## config.mk

```make
export PLATFORM = ihp-sg13g2
export DESIGN_NAME = multicycle_core
export DESIGN_NICKNAME = d
export VERILOG_FILES = /design/src/rtl/multicycle_core.sv
export SDC_FILE = /design/constraint.sdc
export NUM_CORES = 2
export LEC_CHECK = 0
export BUFFER_PORTS_ARGS = -buffer_cell sg13g2_buf_2
export CAP_MARGIN = 10
export CORE_UTILIZATION = 55
export DETAILED_ROUTE_END_ITERATION = 12
export PLACE_DENSITY = 0.73
export SLEW_MARGIN = 25
export SYNTH_ARGS = -nofsm -noshare
export SYNTH_HDL_FRONTEND = slang
export SYNTH_SLANG_ARGS = --single-unit
```

## constraint.sdc

```tcl
create_clock -name clk -period 2.9 [get_ports clk]
set_input_delay 0.29 -clock clk [delete_from_list [all_inputs] [get_ports clk]]
set_output_delay 0.29 -clock clk [all_outputs]
set_load 0.02 [all_outputs]
```

## src/rtl/multicycle_core.sv

```systemverilog
// Multi-cycle datapath: loadable imem, 32-entry register file, dmem,
// and a FETCH/DECODE/EXEC/MEM/WB sequencer that runs until HALT_WORD.
module multicycle_core #(
  parameter int          DATA_W     = 32,
  parameter int          IMEM_DEPTH = 16,
  parameter int          DMEM_DEPTH = 16,
  parameter logic [31:0] HALT_WORD  = 32'hFFFF_FFFF,
  localparam int         IA_W       = $clog2(IMEM_DEPTH),
  localparam int         DA_W       = $clog2(DMEM_DEPTH)
) (
  input  logic              clk,
  input  logic              rst,
  input  logic              start,
  output logic              busy,
  output logic              done,
  input  logic              prog_we,
  input  logic [IA_W-1:0]   prog_addr,
  input  logic [31:0]       prog_data,
  input  logic [4:0]        probe_addr,
  output logic [DATA_W-1:0] probe_data,
  output logic [IA_W-1:0]   pc,
  output logic [DATA_W-1:0] alu_result,
  output logic [15:0]       instr_count
);

  typedef enum logic [2:0] {
    S_IDLE,
    S_FETCH,
    S_DECODE,
    S_EXEC,
    S_MEM,
    S_WB,
    S_DONE
  } state_t;

  state_t state;

  logic [31:0]       imem [IMEM_DEPTH];
  logic [DATA_W-1:0] rf   [32];
  logic [DATA_W-1:0] dmem [DMEM_DEPTH];

  logic [31:0]       ir;
  logic [DATA_W-1:0] a;
  logic [DATA_W-1:0] b;
  logic [DATA_W-1:0] alu_out;
  logic [DATA_W-1:0] mdr;

  logic              reg_dst;
  logic              alu_src;
  logic [2:0]        alu_ctl;
  logic              mem_to_reg;
  logic [4:0]        rs;
  logic [4:0]        rt;
  logic [4:0]        rd;
  logic signed [15:0] imm16;
  logic [DATA_W-1:0] imm_ext;
  logic [DATA_W-1:0] opb;
  logic [DATA_W-1:0] alu_y;
  logic              is_store;
  logic              is_load;
  logic [4:0]        dest;
  logic [DATA_W-1:0] wb_data;
  logic [DA_W-1:0]   daddr;

  assign reg_dst    = ir[31];
  assign alu_src    = ir[30];
  assign alu_ctl    = ir[29:27];
  assign mem_to_reg = ir[26];
  assign rs         = ir[25:21];
  assign rt         = ir[20:16];
  assign rd         = ir[15:11];
  assign imm16      = ir[15:0];
  assign imm_ext    = DATA_W'(imm16);

  assign is_store = reg_dst & alu_src;
  assign is_load  = ~reg_dst & alu_src & mem_to_reg;
  assign opb      = alu_src ? imm_ext : b;
  assign dest     = reg_dst ? rd : rt;
  assign wb_data  = is_load ? mdr : alu_out;
  assign daddr    = alu_out[DA_W-1:0];

  assign probe_data = rf[probe_addr];
  assign alu_result = alu_out;

  always_comb begin
    alu_y = '0;
    unique case (alu_ctl)
      3'b000: alu_y = a & opb;
      3'b001: alu_y = a | opb;
      3'b010: alu_y = a + opb;
      3'b011: alu_y = a ^ opb;
      3'b100: alu_y = a << opb[4:0];
      3'b101: alu_y = a >> opb[4:0];
      3'b110: alu_y = a - opb;
      3'b111: alu_y = ($signed(a) < $signed(opb))
                      ? DATA_W'(1) : '0;
    endcase
  end

  // Program memory survives reset; busy fences off writes while running.
  always_ff @(posedge clk) begin
    if (prog_we && !busy)
      imem[prog_addr] <= prog_data;
  end

  always_ff @(posedge clk or negedge rst) begin
    if (!rst) begin
      state       <= S_IDLE;
      pc          <= '0;
      ir          <= '0;
      a           <= '0;
      b           <= '0;
      alu_out     <= '0;
      mdr         <= '0;
      instr_count <= '0;
      busy        <= 1'b0;
      done        <= 1'b0;
      for (int i = 0; i < 32; i++)
        rf[i] <= '0;
      for (int i = 0; i < DMEM_DEPTH; i++)
        dmem[i] <= '0;
    end else begin
      unique case (state)
        S_IDLE, S_DONE: begin
          if (start) begin
            state       <= S_FETCH;
            pc          <= '0;
            instr_count <= '0;
            busy        <= 1'b1;
            done        <= 1'b0;
          end
        end
        S_FETCH: begin
          ir    <= imem[pc];
          pc    <= pc + 1'b1;
          state <= S_DECODE;
        end
        S_DECODE: begin
          a <= rf[rs];
          b <= rf[rt];
          if (ir == HALT_WORD) begin
            state <= S_DONE;
            busy  <= 1'b0;
            done  <= 1'b1;
          end else begin
            state <= S_EXEC;
          end
        end
        S_EXEC: begin
          alu_out <= alu_y;
          state   <= (is_load || is_store) ? S_MEM : S_WB;
        end
        S_MEM: begin
          if (is_store) begin
            dmem[daddr] <= b;
            if (instr_count != 16'hFFFF)
              instr_count <= instr_count + 16'd1;
            state <= S_FETCH;
          end else begin
            mdr   <= dmem[daddr];
            state <= S_WB;
          end
        end
        S_WB: begin
          if (dest != 5'd0)
            rf[dest] <= wb_data;
          if (instr_count != 16'hFFFF)
            instr_count <= instr_count + 16'd1;
          state <= S_FETCH;
        end
        default: state <= S_IDLE;
      endcase
    end
  end

endmodule

```

## After elaboration in Yosys (flattened, before gate mapping)

Memory sizes are Yosys's and may differ from the RTL's. A register that Yosys moved wholly into a read port is not among the register bits.
Index checks and enable logic that the tools add are counted.

- Muxes and demuxes: 42
- Bitwise gates (word level): 13
- Add/sub/neg operators: 4
- Equality and inequality tests: 18
- Order comparisons: 8
- Shift operators: 2
- Reductions and logical operators: 19

Operators by type and width:

| operator | number |
|---|---|
| 1024-bit bitwise mux | 1 |
| 512-bit bitwise mux | 1 |
| 32-bit binary-select mux with 5-bit select | 3 |
| 32-bit two-way mux | 12 |
| 32-bit one-hot mux with 8 select lines | 1 |
| 32-bit demux with 5-bit select | 1 |
| 32-bit binary-select mux with 4-bit select | 1 |
| 32-bit demux with 4-bit select | 1 |
| 16-bit two-way mux | 3 |
| 16-bit one-hot mux with 3 select lines | 1 |
| 32-bit adder | 1 |
| 32-bit bitwise AND | 1 |
| 32-bit equality test, second input constant | 1 |
| 32-bit less-than comparator | 1 |
| 32-bit bitwise OR | 1 |
| 32-bit by 5-bit << shifter with 32-bit output | 1 |
| 32-bit by 5-bit right shift with 32-bit output | 1 |
| 32-bit subtractor | 1 |
| 32-bit bitwise XOR | 1 |
| 6-bit greater-or-equal comparator, second input constant | 4 |
| 5-bit NOT with 6-bit output | 4 |
| 3-bit equality test, second input constant | 7 |
| 3-bit one-hot mux with 6 select lines | 1 |
| 16-bit by 1-bit adder with 16-bit output, second input constant | 1 |
| 27 further kinds | 55 |

- Bits in writable memories: 512
- Bits of input ports: 45
- Register bits: 1,689
- Memories: 1
- Output and inout bits: 86
- Logic and storage cells: 164

Memory list:

| memory | depth | width | rd ports | clocked after Yosys merged registers in | write ports | line | text |
|---|---|---|---|---|---|---|---|
| imem | 16 | 32 | 1 | 1 | 1 | 38 | `logic [31:0] imem [IMEM_DEPTH];` |

## Depth between registers and ports, before layout

- Word-level depth: 7
- Gate-level depth with buffers: 23
- Depth with buffers taken out: 13

## Worst setup path after synthesis

Ideal clock, no wire load.

- Kind: register to register
- Start point: reg ir[30] (read register of imem)
- End point: reg alu_out[30] (netlist: alu_result[30])
- Cell stages (with the launch flop): 20
- Period minus slack after synthesis: 2.302 ns
- Setup time: 0.126 ns
- Slack: 0.598 ns
- Data arrival time: 2.176 ns
- Data required time: 2.774 ns
- Cell sequence: dfrbpq_1 -> buf_16 -> buf_16 -> mux2_1 -> buf_8 -> a22oi_1 -> and3_2 -> a21o_2 -> buf_8 -> nand3_1 -> a22oi_1 -> a21o_2 -> buf_8 -> a21oi_2 -> a221oi_1 -> and2_1 -> buf_8 -> mux2_1 -> a21oi_1 -> nor3_2

- Word-level cells in the longest chain between the ends: 3
- Elaborated cells on any way between the ends: 9
- Classes of those cells: 2 x add/sub; 2 x shift; 2 x mux; 3 x bitwise

RTL lines:

| item | line | text |
|---|---|---|
| start: declaration | 42 | `logic [31:0] ir;` |
| 32-bit two-way mux * | 77 | `assign opb = alu_src ? imm_ext : b;` |
| 32-bit subtractor (tied with other cells) | 94 | `3'b110: alu_y = a - opb;` |
| 32-bit one-hot mux with 8 select lines * | 87 | `unique case (alu_ctl)` |
| end signal: assignment | 150 | `alu_out <= alu_y;` |
| end: declaration | 45 | `logic [DATA_W-1:0] alu_out;` |

Mark *: on every way between the ends. The rest lies on a longest branch, timed or not.
A chain may end at the register's enable or synchronous reset.

## Worst setup path after layout

- Start point: reg ir[30] (read register of imem)
- End point: reg alu_out[31] (netlist: alu_result[31])

The elaborated chain is that of the path after synthesis.

==> results by group <==
Run status
  • Status: complete, but fails checks
  • Failing checks: max-fanout violations

Logic synthesis
  • Leading area contributor after synthesis: dfrbpq_1
  • Avg Inst Size Synth: 20.2 um^2
  • Yosys cell types: 39
  • Post-synthesis cell count: 11300
  • Share of the synthesized area in the top cell type: 0.470
  • Synthesized area: 0.229 mm^2
  • Post-synth top cells: dfrbpq_1, buf_1, mux2_1, o21ai_1, nand2_1
  • Seq/Total Area, Yosys: 0.470
  • Flops & latches, synth: 2201
  • Post-synth top flop: dfrbpq_1
  • Most numerous cell in the Yosys netlist: dfrbpq_1
  • Largest cells by area after synthesis: dfrbpq_1, mux4_1, mux2_1, buf_1, o21ai_1
  • Synth Warn #: 1

Global route
  • GRT Util Overall: 0.149
  • Total grt overflow: 0
  • Vias in the first global route: 93600
  • First-pass GRT wire length: 798000 um
  • Largest net degree at the start of global routing: 17
  • Initial antenna violation count: 7

Die
  • Core area: 0.415 mm^2
  • Die area: 0.463 mm^2
  • Die Wd: 681 um
  • Initial core utilization: 0.553
  • # IOs: 131
  • Well Taps: 0
  • Die height: 681 um
  • # rows: 170

Drt
  • Highest metal used: Metal5
  • Vias: 95500
  • Starting DRT DRC Count: 8619
  • Detailed Routing Iterations Pass 1: 5
  • Drt drc: 0
  • Routed length per instance: 46.1 um
  • Detail Route Antenna Nets: 0
  • Metal2 wire length: 268000 um
  • Metal3 WL: 239000 um
  • Via density: 7.91
  • Detailed-routed wire length on Metal4: 48400 um
  • Drt total wl: 557000 um

Placed design
  • # port buffers: 130
  • DP HPWL: 424000 um
  • GPL Wtd Cong: 0.584

Power
  • Tot Pwr: 104 mW
  • Lkg Pwr: 12000 nW
  • Cell Pwr Density: 414 mW/mm^2
  • Max VDD drop: 10900 uV

Cells and area
  • FF+latch area: 0.108 mm^2
  • Nets: 12100
  • Area of the multi-input gates: 0.103 mm^2
  • Share of cells above drive strength 1: 0.0738
  • Total of fill cells in the finished design: 19200
  • Area grow syn2layout: 9.45%

CTS
  • CTS Buf Count: 357
  • Later-pin clock latency in the skew report: 0.48 ns
  • Num Clock Sinks: 2201
  • Clk pin slew, worst setup/hold paths: 0.03 ns
  • H-tree Lvls: 6
  • CTS Root Cell: buf_16
  • CTS Buffer Depth: 4
  • CTS tree: built

Timing
  • Setup TNS: 0 ns
  • Max Fclk: 357 MHz
  • Final Hold Fails: 0
  • Slew @ Worst Pin: 0.820 ns
  • Fin. max-slew vios: 0
  • Relative slew slack: 0.673
  • Final min period: 2.80 ns
  • Ratio of final minimum period to clock period: 0.965
  • Hold slack final: 0.188 ns
  • Pins over their fanout limit: 2
  • Setup violations, final: 0
  • Clock Skew: 0.0149 ns

Worst hold path
  • Worst Hold Class: in2reg

Setup path
  • CP Class: reg2reg
  • R2r setup slk: 0.10 ns
  • CP Data Required Time: 3.25 ns
  • Endpoint type of the worst setup path: flip-flop
  • Worst Path Arrival: 3.15 ns
  • CP Launch Type: flip-flop
  • Crit-path max FO: 8

Job
  • Max Cap Viol: 0
[logic make-up after synthesis]
| family | count (synthesis) | synth area share |
|---|---|---|
| AO/OA/AOI/OAI | 2024 | 0.0842 |
| XOR/XNOR | 51 | 0.00323 |
| buffers and inverters | 2431 | 0.0794 |
| flip-flops | 2201 | 0.470 |
| multiplexers | 2470 | 0.290 |
| other | 1 | 0.0000316 |
| AND/OR/NAND/NOR | 2152 | 0.0735 |
[where the power goes]
group / switching (mW) / internal (mW) / total (mW)
Combinational: 14.8 / 14.1 / 28.8
Sequential: 1.60 / 43.5 / 45.1
Clock: 9.93 / 20.2 / 30.1
Total: 26.3 / 77.7 / 104
[path summary, 6_finish.rpt]
check                                  to  cells past startpoint         start
setup / recovery           alu_result[31]                     18        ir[30]
hold / removal                 imem[2][4]                      3  prog_data[4]
setup reg to reg           alu_result[31]                     18        ir[30]
hold reg to reg                 dmem[223]                      2     dmem[223]
max in group asynchronous         rf[252]                      6           rst
min in group asynchronous         rf[169]                      2           rst
[critical path, stage by stage (launching register included)]
cell and delay (ns):
dfrbpq_2 0.24, buf_2 0.15, buf_1 0.16, mux2_1 0.23
buf_1 0.15, nand3_1 0.07, o21ai_1 0.10, o21ai_1 0.08
o21ai_1 0.14, or2_1 0.18, a21o_1 0.21, nor4_1 0.24
nor4_2 0.10, buf_8 0.10, o21ai_1 0.10, buf_2 0.12
mux2_1 0.17, a21oi_1 0.08, a21oi_1 0.04
[per-layer routing]
metal / up-vias / GRT usage
Metal1: 43500 / -
Metal2: 46900 / 0.357
Metal3: 4958 / 0.230
Metal4: 139 / 0.0189
Metal5: - / 0.000291
[stage by stage]
step	setup slack (ns)	utilization	instances	cell area, um^2
finish	0.100	0.605	12100	251000
global route	-0.0124	0.605	12100	251000
CTS	0.0518	0.605	12100	251000
detailed placement	-0.164	0.560	11600	232000
global placement	-0.0467	0.560	11600	232000
floorplan	0.598	-	11800	233000
[state kept, by name, summed over array words and instances, names as in the netlist, 4 cells and up]
name / count
imem: 512
mdr: 32
rf: 992
a: 32
dmem: 512
ir: 32
alu_result: 32
b: 32
pc: 4
instr_count: 16
[timing repair]
action,4_1_cts,5_1_grt
endpoints found under the hold margin,74,1
setup buffers,0,4
hold buffers,27,1
gates resized for setup,1,6
endpoints found under the setup margin,278,18
pin swaps,0,4
[area by class of cell]
class	instances	area share
Timing Repair Buffer	2105	0.0680
Tie cell	512	0.0148
Clock buffer	402	0.0727
Sequential cell	2201	0.430
Antenna cell	6	0.000130
Multi-Input combinational cell	6697	0.412
Inverter	145	0.00315
Clock inverter	1	0.0000217
[placed cells by master, fill, tap and decap left out, types with 14 or more instances in the layout]
| cell | instances |
|---|---|
| dfrbpq_1 | 2200 |
| buf_1 | 1611 |
| mux2_1 | 1388 |
| o21ai_1 | 1313 |
| nand2_1 | 1232 |
| mux4_1 | 1081 |
| tiehi | 512 |
| a21oi_1 | 433 |
| buf_16 | 402 |
| buf_2 | 386 |
| nor2_1 | 384 |
| inv_1 | 145 |
| a22oi_1 | 126 |
| nand2b_1 | 110 |
| nor2b_1 | 102 |
| nor3_1 | 91 |
| a221oi_1 | 87 |
| and2_1 | 72 |
| a21o_1 | 60 |
| nand3_1 | 59 |
| buf_4 | 52 |
| xnor2_1 | 43 |
| dlygate4sd3_1 | 28 |
| buf_8 | 28 |
| or2_1 | 25 |
| nand4_1 | 16 |
| nor4_1 | 14 |
No activity file was read; power rests on OpenSTA's default activity.
